[src/rtl/cpu_pkg.sv]
// Shared CPU encodings: opcodes, ALU/writeback selects, fault codes and phase indices.
package cpu_pkg;

   localparam logic [3:0] OP_NOP = 4'd0;
   localparam logic [3:0] OP_ADD = 4'd1;
   localparam logic [3:0] OP_SUB = 4'd2;
   localparam logic [3:0] OP_AND = 4'd3;
   localparam logic [3:0] OP_OR  = 4'd4;
   localparam logic [3:0] OP_LD  = 4'd5;
   localparam logic [3:0] OP_ST  = 4'd6;
   localparam logic [3:0] OP_LI  = 4'd7;
   localparam logic [3:0] OP_JMP = 4'd8;
   localparam logic [3:0] OP_BZ  = 4'd9;
   localparam logic [3:0] OP_HLT = 4'd15;

   localparam logic [2:0] ALU_ADD = 3'd0;
   localparam logic [2:0] ALU_SUB = 3'd1;
   localparam logic [2:0] ALU_AND = 3'd2;
   localparam logic [2:0] ALU_OR  = 3'd3;

   localparam logic [1:0] WB_ALU  = 2'd0;
   localparam logic [1:0] WB_DMEM = 2'd1;
   localparam logic [1:0] WB_IMM  = 2'd2;

   localparam logic [1:0] FC_NONE    = 2'd0;
   localparam logic [1:0] FC_ILLEGAL = 2'd1;
   localparam logic [1:0] FC_BAD_PH  = 2'd2;

   localparam int P_FETCH = 0;
   localparam int P_DEC   = 1;
   localparam int P_EXEC  = 2;
   localparam int P_MEM   = 3;
   localparam int P_WB    = 4;

   // Opcodes 10..14 are unassigned.
   function automatic logic op_illegal(input logic [3:0] op);
      return (op >= 4'd10) && (op <= 4'd14);
   endfunction

   function automatic logic [2:0] alu_code(input logic [3:0] op);
      case (op)
         OP_SUB:  return ALU_SUB;
         OP_AND:  return ALU_AND;
         OP_OR:   return ALU_OR;
         default: return ALU_ADD;
      endcase
   endfunction

endpackage

[src/rtl/phase_check.sv]
// Flags a phase vector with more than one bit set; all-zero (idle) is legal.
module phase_check (
   input  logic [4:0] phase_i,
   output logic       bad_phase_o
);

   // x & (x-1) clears the lowest set bit; anything left means a second bit was set.
   assign bad_phase_o = |(phase_i & (phase_i - 5'd1));

endmodule

[src/rtl/phase_seq.sv]
// Control sequencer: latches the instruction, decodes per-phase datapath strobes,
// and raises a sticky halt on HLT, illegal opcode or a malformed phase vector.
module phase_seq
   import cpu_pkg::*;
#(
   parameter int IW    = 16,
   parameter int CNT_W = 16
) (
   input  logic             clk,
   input  logic             n_rst,
   input  logic [4:0]       phase_i,
   input  logic [IW-1:0]    imem_data_i,
   input  logic             flag_z_i,
   output logic [IW-1:0]    ir_o,
   output logic             ir_we_o,
   output logic             pc_inc_o,
   output logic             pc_load_o,
   output logic             reg_re_o,
   output logic             alu_en_o,
   output logic             dmem_re_o,
   output logic             dmem_we_o,
   output logic             reg_we_o,
   output logic [2:0]       alu_op_o,
   output logic [1:0]       wb_sel_o,
   output logic             hlt_o,
   output logic             fault_o,
   output logic [1:0]       fault_code_o,
   output logic [CNT_W-1:0] retired_o
);

   logic             bad_phase;
   logic [4:0]       ph;
   logic [3:0]       op;
   logic             is_alu, is_ld, is_st, is_li, is_jmp, is_bz, is_hlt, is_ill, take_br;

   logic [IW-1:0]    ir_q, ir_d;
   logic             hlt_q, hlt_d;
   logic             fault_q, fault_d;
   logic [1:0]       fault_code_q, fault_code_d;
   logic [CNT_W-1:0] retired_q, retired_d;
   logic             zflag_q, zflag_d;

   phase_check u_phase_check (
      .phase_i     (phase_i),
      .bad_phase_o (bad_phase)
   );

   // Qualified phase: nothing is issued once halted or while the vector is malformed.
   assign ph = (hlt_q || bad_phase) ? 5'd0 : phase_i;
   assign op = ir_q[IW-1 -: 4];

   always_comb begin
      is_alu  = (op >= OP_ADD) && (op <= OP_OR);
      is_ld   = (op == OP_LD);
      is_st   = (op == OP_ST);
      is_li   = (op == OP_LI);
      is_jmp  = (op == OP_JMP);
      is_bz   = (op == OP_BZ);
      is_hlt  = (op == OP_HLT);
      is_ill  = op_illegal(op);
      take_br = is_jmp || (is_bz && zflag_q);
   end

   always_comb begin
      ir_d         = ir_q;
      hlt_d        = hlt_q;
      fault_d      = fault_q;
      fault_code_d = fault_code_q;
      retired_d    = retired_q;
      zflag_d      = zflag_q;

      if (ph[P_FETCH]) ir_d = imem_data_i;
      if (ph[P_EXEC])  zflag_d = flag_z_i;
      if (ph[P_MEM] && is_hlt) hlt_d = 1'b1;
      if (ph[P_WB])    retired_d = retired_q + CNT_W'(1);

      // Bad phase outranks an illegal opcode detected on the same edge.
      if (bad_phase) begin
         hlt_d = 1'b1;
         if (!fault_q) begin
            fault_d      = 1'b1;
            fault_code_d = FC_BAD_PH;
         end
      end else if (ph[P_DEC] && is_ill) begin
         hlt_d = 1'b1;
         if (!fault_q) begin
            fault_d      = 1'b1;
            fault_code_d = FC_ILLEGAL;
         end
      end
   end

   always_ff @(posedge clk or negedge n_rst) begin
      if (!n_rst) begin
         ir_q         <= '0;
         hlt_q        <= 1'b0;
         fault_q      <= 1'b0;
         fault_code_q <= FC_NONE;
         retired_q    <= '0;
         zflag_q      <= 1'b0;
      end else begin
         ir_q         <= ir_d;
         hlt_q        <= hlt_d;
         fault_q      <= fault_d;
         fault_code_q <= fault_code_d;
         retired_q    <= retired_d;
         zflag_q      <= zflag_d;
      end
   end

   always_comb begin
      ir_we_o   = ph[P_FETCH];
      reg_re_o  = ph[P_DEC];
      alu_en_o  = ph[P_EXEC] && is_alu;
      dmem_re_o = ph[P_MEM] && is_ld;
      dmem_we_o = ph[P_MEM] && is_st;
      reg_we_o  = ph[P_WB] && (is_alu || is_ld || is_li);
      pc_load_o = ph[P_WB] && take_br;
      pc_inc_o  = ph[P_WB] && !take_br && !is_hlt && !is_ill;
      alu_op_o  = alu_en_o ? alu_code(op) : ALU_ADD;
      wb_sel_o  = WB_ALU;
      if (reg_we_o && is_ld) wb_sel_o = WB_DMEM;
      if (reg_we_o && is_li) wb_sel_o = WB_IMM;
   end

   assign ir_o         = ir_q;
   assign hlt_o        = hlt_q;
   assign fault_o      = fault_q;
   assign fault_code_o = fault_code_q;
   assign retired_o    = retired_q;

endmodule

[config.mk]
export PLATFORM = asap7
export DESIGN_NAME = phase_seq
export DESIGN_NICKNAME = d
export VERILOG_FILES = /design/src/rtl/cpu_pkg.sv /design/src/rtl/phase_check.sv /design/src/rtl/phase_seq.sv
export SDC_FILE = /design/constraint.sdc
export NUM_CORES = 1
export LEC_CHECK = 0
export ABC_AREA = 0
export BUFFER_PORTS_ARGS = -buffer_cell BUFx4_ASAP7_75t_R
export CELL_PAD_IN_SITES_DETAIL_PLACEMENT = 1
export CELL_PAD_IN_SITES_GLOBAL_PLACEMENT = 1
export CORE_ASPECT_RATIO = 0.5
export CORE_MARGIN = 1
export CORE_UTILIZATION = 25
export CORNER = TC
export DETAILED_ROUTE_END_ITERATION = 7
export PLACE_DENSITY = 0.62
export SLEW_MARGIN = 30
export SYNTH_ARGS = -nofsm -noshare
export SYNTH_HDL_FRONTEND = slang
export SYNTH_SLANG_ARGS = --single-unit
export TNS_END_PERCENT = 50
[constraint.sdc]
# times in ps, capacitances in fF
create_clock -name clk -period 327 [get_ports clk]
set_clock_uncertainty 15 [all_clocks]
set_input_delay 65.4 -clock clk [delete_from_list [all_inputs] [get_ports clk]]
set_output_delay 65.4 -clock clk [all_outputs]
set_load 2 [all_outputs]
Yosys cells after proc, flatten, opt, wreduce, memory -nomap -nowiden
Cells that the tools add are included.
{ "totals": {"register_bits": 37, "input_bits": 24, "output_inout_bits": 49, "word_cells": 63} }
{ "op_classes": {"add_sub_neg": 2, "n_lt_le_gt_ge": 4, "eq_ne": 9, "mux": 14, "n_bitwise": 2, "reduce_logical": 26} }
{ "op_table": {"columns": ["op", "n"], "rows": [
  ["$add A16 B1 Y16 const B", 1],
  ["$eq A4 B3 Y1 const B", 4],
  ["$logic_and A1 B1 Y1", 15],
  ["$eq A4 B4 Y1 const B", 3],
  ["$mux W2", 5],
  ["$eq A4 B2 Y1 const B", 2],
  ["$mux W1", 6],
  ["$pmux W2 S3", 1],
  ["$and A5 B5 Y5", 1],
  ["$mux W5", 1],
  ["$reduce_or A5 Y1", 1],
  ["$sub A5 B1 Y5 const B", 1],
  ["$ge A4 B1 Y1 const B", 1],
  ["$ge A4 B4 Y1 const B", 1],
  ["$le A4 B3 Y1 const B", 1],
  ["$le A4 B4 Y1 const B", 1],
  ["$logic_or A1 B1 Y1", 4],
  ["$logic_not A1 Y1", 3],
  ["$mux W3", 1],
  ["$reduce_bool A3 Y1", 1],
  ["$reduce_and A2 Y1", 1],
  ["$reduce_bool A2 Y1", 1],
  ["$not A1 Y1", 1]
]} }

Longest topological paths before layout
Gate-level depths: netlist of the first run.
{ "logic_depth": {"depth_word": 9, "mapped_depth": 5, "mapped_depth_nobuf": 4} }

Cells and area by module
From an unflattened synthesis of the first run, not the netlist that was laid out.
{ "hier_totals": {"hier_cells": 199, "area_unflattened_um2": 28.402} }
{ "modules_own_cells": {"columns": ["module", "n_inst", "cells_each", "area_per_inst_um2", "seq_area_each_um2"], "rows": [
  ["phase_seq", 1, 194, 27.848, 14.026],
  ["phase_check", 1, 5, 0.554, 0.000]
]} }

Worst setup path after synthesis of the first run
OpenSTA, ideal clock, no wires.
{ "synth_path": {"path_type": "input to output", "start": "input port phase_i[3]", "end": "output port ir_we_o", "t_arrival_ps": 203.6, "t_required_ps": 246.6, "setup_slack_ps": 43.0, "cell_stages": 4, "path_buffers": 1, "path_cell_list": "OR3x1 > OR4x2 > INVx2 > BUFx3"} }
{ "synth_between": {"elab_chain_cells": 5} }
{ "synth_rtl": {"columns": ["item", "line", "source"], "rows": [
  ["from (decl)", "phase_seq.sv:11", "input logic [4:0] phase_i,"],
  ["$sub A5 B1 Y5", "phase_check.sv:8", "assign bad_phase_o = |(phase_i & (phase_i - 5'd1));"],
  ["$and A5 B5 Y5 *", "phase_check.sv:8", null],
  ["$reduce_or A5 Y1 *", "phase_check.sv:8", null],
  ["$logic_or A1 B1 Y1 *", "phase_seq.sv:49", "assign ph = (hlt_q || bad_phase) ? 5'd0 : phase_i;"],
  ["$mux W5 *", "phase_seq.sv:49", null],
  ["to (decl)", "phase_seq.sv:15", "output logic ir_we_o,"]
]} }
Mark *: on every way between the ends. The rest lies on a longest branch, timed or not.

Final worst setup path of the first run
{ "layout_path": {"start": "register hlt_q, in the netlist hlt_o", "end": "output port pc_load_o"} }
{ "layout_between": {"elab_chain_cells": 3} }
{ "layout_rtl": {"columns": ["item", "line", "source"], "rows": [
  ["from (decl)", "phase_seq.sv:37", "logic hlt_q, hlt_d;"],
  ["from (signal assigned)", "phase_seq.sv:103", "hlt_q <= hlt_d;"],
  ["$logic_or A1 B1 Y1", "phase_seq.sv:49", null],
  ["$mux W5", "phase_seq.sv:49", null],
  ["$logic_and A1 B1 Y1", "phase_seq.sv:118", "pc_load_o = ph[P_WB] && take_br;"],
  ["to (decl)", "phase_seq.sv:17", "output logic pc_load_o,"]
]} }
Every way passes these cells.

==> impl_metrics.ini, run 1 <==
[synthesis]
async_flop_share = 1.00
syn_area_per_cell_um2 = 0.142
yosys_warnings = 1
netlist_area_um2 = 28.6
yosysTopAreaCellShare = 0.491
synth_top_area_cell = DFFASRHQNx1
synth_common_cells = INVx1, DFFASRHQNx1, AO21x1, AND2x2, AND4x1
synth.distinct_cells = 29
yosysMostFrequentCell = INVx1
synthCells = 201
ys_seq_area_frac = 0.491
synth_flop_cell = DFFASRHQNx1
ys_seq_elements = 37
synth_area_leaders = DFFASRHQNx1, INVx1, AO21x1, AND2x2, XNOR2x2

[die]
start_util = 0.260
die_x_um = 17.1
core_area_um2 = 110
die_area_um2 = 164
die_h_um = 9.56
rows = 27
pin_count = 73

[min_path]
hold_path.class = input pin to async pin

[critical_path]
start_kind = flip-flop
cp_slowest_stage_delay_ps = 81
path_buf_inv = 1
crit_required_ps = 247
r2r.worst_path.cells = 5
cp.depth = 3
crit_fanout = 6
cp_top_family = simple AND/OR/NAND/NOR gates
cp_cell_sequence = AND4x2 > AND5x1 > BUFx4f
cp-endpoint = pc_load_o
regToRegEndpoint = retired_o[4]
end_kind = output pin
crit_type = flip-flop to output pin
cp_slowest_cell = DFFASRHQNx1
r2r-start = hlt_o
worstPathArrival_ps = 254
critical_path.startpoint = hlt_o
r2r_setup_slack_ps = 40

[pwr]
power_mw = 0.218
powerDensity_nw_per_um2 = 5340
peakVddDrop_v = 0.00169
p_leak_nw = 39.5

[clock_network]
holdBufCountCts = 0
htree_levels = 2
cts_sinks = 37
cts_root_buf = BUFx4
path_clk_slew_ps = 23
cts_buffers = 5
clockBufferDepth = 2
clk_latency_ps = 56
cts_tree = done

[sta]
period_share = 1.02
max-slew-margin-rel = 0.659
fmax_mhz = 2990
setup_tns_ps = -16.6
rsz0062_at_grt = yes
setup_violations = 4
layout_min_cycle_time_ps = 334
tightest_slew_ps = 109
hold_viol = 0
setup_slack_ps = -6.99
slew_violations = 0

[finish]
seq_area_um2 = 14.0
diodes = 0
fin_util = 0.372
syn_to_final_growth_pct = 42.9
post_route_cells_drive_above_1_share = 0.421
nNetsFinal = 344
fillers = 664
multi_input_area_um2 = 12.2

[global_route]
grtUsageTotal = 0.0515
overflow = 0
grt_pass1_wl_um = 1070
grt_max_degree = 38
grt_pass1_vias = 2295

[routing]
wl_m4_um = 45
dr.pass1.iters = 4
totalWireLength_um = 683
route.m3.wl_um = 344
wl_per_cell_um = 1.82
viasPerCell = 6.07
drtIter0Drc = 35
ant_nets = 0
route.detailed.drc = 0
wl_m2_um = 251
vias = 2276

[placed_design]
place_congestion = 0.559
dpl.hpwl_um = 532
pre_cts_slack_ps = 14.7
port_buffers = 71

[job]
drv_cap = 0

[outcome]
outcome = finished, violations left
violations = negative setup slack
-- power by group --
part,total (mW),internal (mW),switching [mW]
Sequential,0.0870,0.0856,0.00138
Clock,0.101,0.0561,0.0447
Combinational,0.0301,0.0148,0.0153
Total,0.218,0.157,0.0614
-- metal layers --
metal | part of all wire | track usage
M7 | 0 | 0
M6 | 0 | 0
M5 | 0.063 | 0.0202
M4 | 0.066 | 0.0217
M3 | 0.50 | 0.105
M2 | 0.37 | 0.104
-- cells by family after synthesis --
group,after synthesis,synth area share
buffers and inverters,50,0.0893
XOR/XNOR,16,0.0934
other,2,0.00306
adder cells (fa/ha/maj),1,0.00459
AND/OR/NAND/NOR,68,0.228
flip-flops,37,0.491
AO/OA/AOI/OAI,27,0.0908
-- worst min-delay path by stage --
stage / start / to / slack (ps) / cells past startpoint
after detailed placement: fault_code_o[0] / fault_code_o[0] / 47 / 1
after global placement: fault_code_o[0] / fault_code_o[0] / 47 / 1
after CTS: n_rst / fault_code_o[1] / 7 / 1
after global routing: n_rst / retired_o[15] / 5 / 1
after floorplan: n_rst / fault_code_o[0] / 29 / 0
final: n_rst / fault_code_o[1] / 1 / 1
-- flip-flops by register name (all words and copies together) (netlist names) --
| name | flops |
|---|---|
| retired_o | 16 |
| ir_o | 16 |
| hlt_o | 1 |
| fault_o | 1 |
| fault_code_o | 2 |
| zflag_q | 1 |
-- per-stage QoR --
| stage | hold WS [ps] | std cells | instance area, um^2 |
|---|---|---|---|
| 2_1_floorplan | 29.2 | 237 | 30.2 |
| 3_3_place_gp | 46.7 | 364 | 39.2 |
| 3_5_place_dp | 47.2 | 364 | 39.2 |
| 4_1_cts | 7.23 | 374 | 40.4 |
| 5_1_grt | 5.06 | 375 | 40.8 |
| 6_report | 1.43 | 375 | 40.8 |
-- cell usage in the layout (no fill, tap or decap), drive strengths merged, types with 4 or more instances in the layout --
cell and count:
DFFASRHQN 37, AND4 9, INV 41, AO21 19, OR3 7, OR4 9
TIEHI 37, NOR2 7, BUF 93, AND5 4, XNOR2 15, OR5 6
AND2 18
-- layout make-up --
class | count | share of cell area
Clock buffer | 8 | 0.0243
Inverter | 41 | 0.0446
Multi-Input combinational cell | 112 | 0.298
Sequential cell | 37 | 0.343
Tap cell | 54 | 0.0386
Tie cell | 38 | 0.0407
Timing Repair Buffer | 85 | 0.211
-- what timing repair did --
action                                  in CTS  in global routing
setup buffers                                2                  1
cloned                                       0                  0
resized for setup                            2                  7
endpoints found under the setup margin      10                 10
pin swaps                                    2                  6
Power figures use the tool's default switching activity.
==> inputs of run 2 (changes only) <==
--- a/config.mk
+++ b/config.mk
@@ -7,14 +7,12 @@
 export LEC_CHECK = 0
 export ABC_AREA = 0
 export BUFFER_PORTS_ARGS = -buffer_cell BUFx4_ASAP7_75t_R
-export CELL_PAD_IN_SITES_DETAIL_PLACEMENT = 1
-export CELL_PAD_IN_SITES_GLOBAL_PLACEMENT = 1
 export CORE_ASPECT_RATIO = 0.5
 export CORE_MARGIN = 1
 export CORE_UTILIZATION = 25
 export CORNER = TC
 export DETAILED_ROUTE_END_ITERATION = 7
-export PLACE_DENSITY = 0.62
+export PLACE_DENSITY = 0.53
 export SLEW_MARGIN = 30
 export SYNTH_ARGS = -nofsm -noshare
 export SYNTH_HDL_FRONTEND = slang
==> run 2 against run 1 <==
The run still ends with negative setup slack unresolved. Clock power barely moved. Register-to-register slack improved by 3 ps. Clock-buffer cell count did not move. Critical endpoint is now alu_op_o[0]. Highest routed layer unchanged.
==> impl_metrics.ini, run 2 (synthesis results as in run 1) <==
[outcome]
outcome = finished, violations left
violations = negative setup slack

[sta]
layout_min_cycle_time_ps = 327
period_share = 1.00
max-slew-margin-rel = 0.707
setup_violations = 1
rsz0062_at_grt = yes
fmax_mhz = 3050
tightest_slew_ps = 93.6
fin_hold_ws_ps = 8.58
slew_violations = 0
setup_slack_ps = -0.404
hold_viol = 0

[routing]
wl_m4_um = 51
drtIter0Drc = 52
wl_per_cell_um = 1.73
totalWireLength_um = 647
dr.pass1.iters = 3
viasPerCell = 5.95
wl_m2_um = 233
route.m3.wl_um = 317
ant_nets = 0
route.detailed.drc = 0
vias = 2225

[critical_path]
end_kind = output pin
r2r.worst_path.cells = 5
worstPathArrival_ps = 247
critical_path.startpoint = hlt_o
crit_required_ps = 247
regToRegEndpoint = retired_o[4]
crit_type = flip-flop to output pin
cp-endpoint = alu_op_o[0]
r2r-start = hlt_o
r2r_setup_slack_ps = 43
crit_fanout = 5
start_kind = flip-flop

[finish]
post_route_cells_drive_above_1_share = 0.409
syn_to_final_growth_pct = 42.0
finalNonFillerCells = 374
diodes = 0
nNetsFinal = 343
multi_input_area_um2 = 11.9
fin_util = 0.369
layout_common_cells = BUFx4, INVx1, DFFASRHQNx1, TIEHIx1, AO21x1
final_common_cell = BUFx4
seq_area_um2 = 14.0
fillers = 524

[die]
rows = 27
core_area_um2 = 110
pin_count = 73
die_h_um = 9.56
die_area_um2 = 164
die_x_um = 17.1
start_util = 0.260

[placed_design]
dpl.hpwl_um = 510
place_congestion = 0.563
dp_cells = 364
port_buffers = 71
pre_cts_slack_ps = 14.2

[clock_network]
holdBufCountCts = 0
clk_latency_ps = 56
clockBufferDepth = 2
cts_buffers = 5
path_clk_slew_ps = 22
cts_root_buf = BUFx4
cts_sinks = 37
cts_tree = done
htree_levels = 2

[global_route]
grt_pass1_wl_um = 1050
grt_pass1_vias = 2268
grtUsageTotal = 0.0501
grt_max_degree = 38
overflow = 0

[pwr]
p_leak_nw = 39.4
powerDensity_nw_per_um2 = 5360
peakVddDrop_v = 0.00205

[min_path]
hold_path.class = input pin to async pin

[job]
drv_cap = 0
## run 2: changes by cell type in the layout (fill, tap and decap cells not counted), sizes merged
cell  previous run  this run
BUF             93        92
## run 2: through the flow
stage               TNS [ps]  power [mW]  cell area, um^2
global placement           0       0.119             39.2
finish                -0.404       0.218             40.6
detailed placement         0       0.120             39.2
floorplan                  0       0.103             30.2
global route           -26.4       0.226             40.6
CTS                   -0.747       0.220             40.6
## run 2: layer usage
metal  global-route usage  share of wire  vias up
M1                      -              -      843
M2                 0.0978           0.36     1186
M3                  0.103           0.49      132
M4                 0.0213          0.079       64
M5                 0.0231          0.070        0
M6                      0              0        0
M7                      0              0        -
## run 2: how the worst min path moves through the flow
| stage | slack [ps] | to | cells past startpoint | start |
|---|---|---|---|---|
| floorplan | 29 | fault_code_o[0] | 0 | n_rst |
| global placement | 46 | fault_code_o[0] | 1 | fault_code_o[0] |
| detailed placement | 46 | fault_code_o[0] | 1 | fault_code_o[0] |
| CTS | 10 | ir_o[8] | 1 | n_rst |
| global route | 9 | ir_o[5] | 1 | n_rst |
| finish | 9 | ir_o[5] | 1 | n_rst |
## run 2: critical path: stages, from the launching register on
cell and delay, ps:
DFFASRHQNx1 73, AND5x1 57, AND4x1 34, BUFx4 26
## run 2: area by class of cell
class                           count  area share
Clock buffer                        8      0.0244
Inverter                           41      0.0446
Multi-Input combinational cell    112       0.294
Sequential cell                    37       0.346
Tap cell                           54      0.0388
Tie cell                           38      0.0410
Timing Repair Buffer               84       0.212
## run 2: what timing repair did
action / CTS / global route
resized for setup: 2 / 1
pin swaps: 1 / 3
setup endpoints to repair: 6 / 8
setup buffers: 2 / 0
## run 2: where the power goes
part,leakage [nW],internal [mW],switching [mW],total [mW]
clock,1.28,0.0561,0.0443,0.100
sequential,5.72,0.0857,0.00138,0.0870
combinational,32.4,0.0149,0.0151,0.0301
total,39.4,0.157,0.0608,0.218
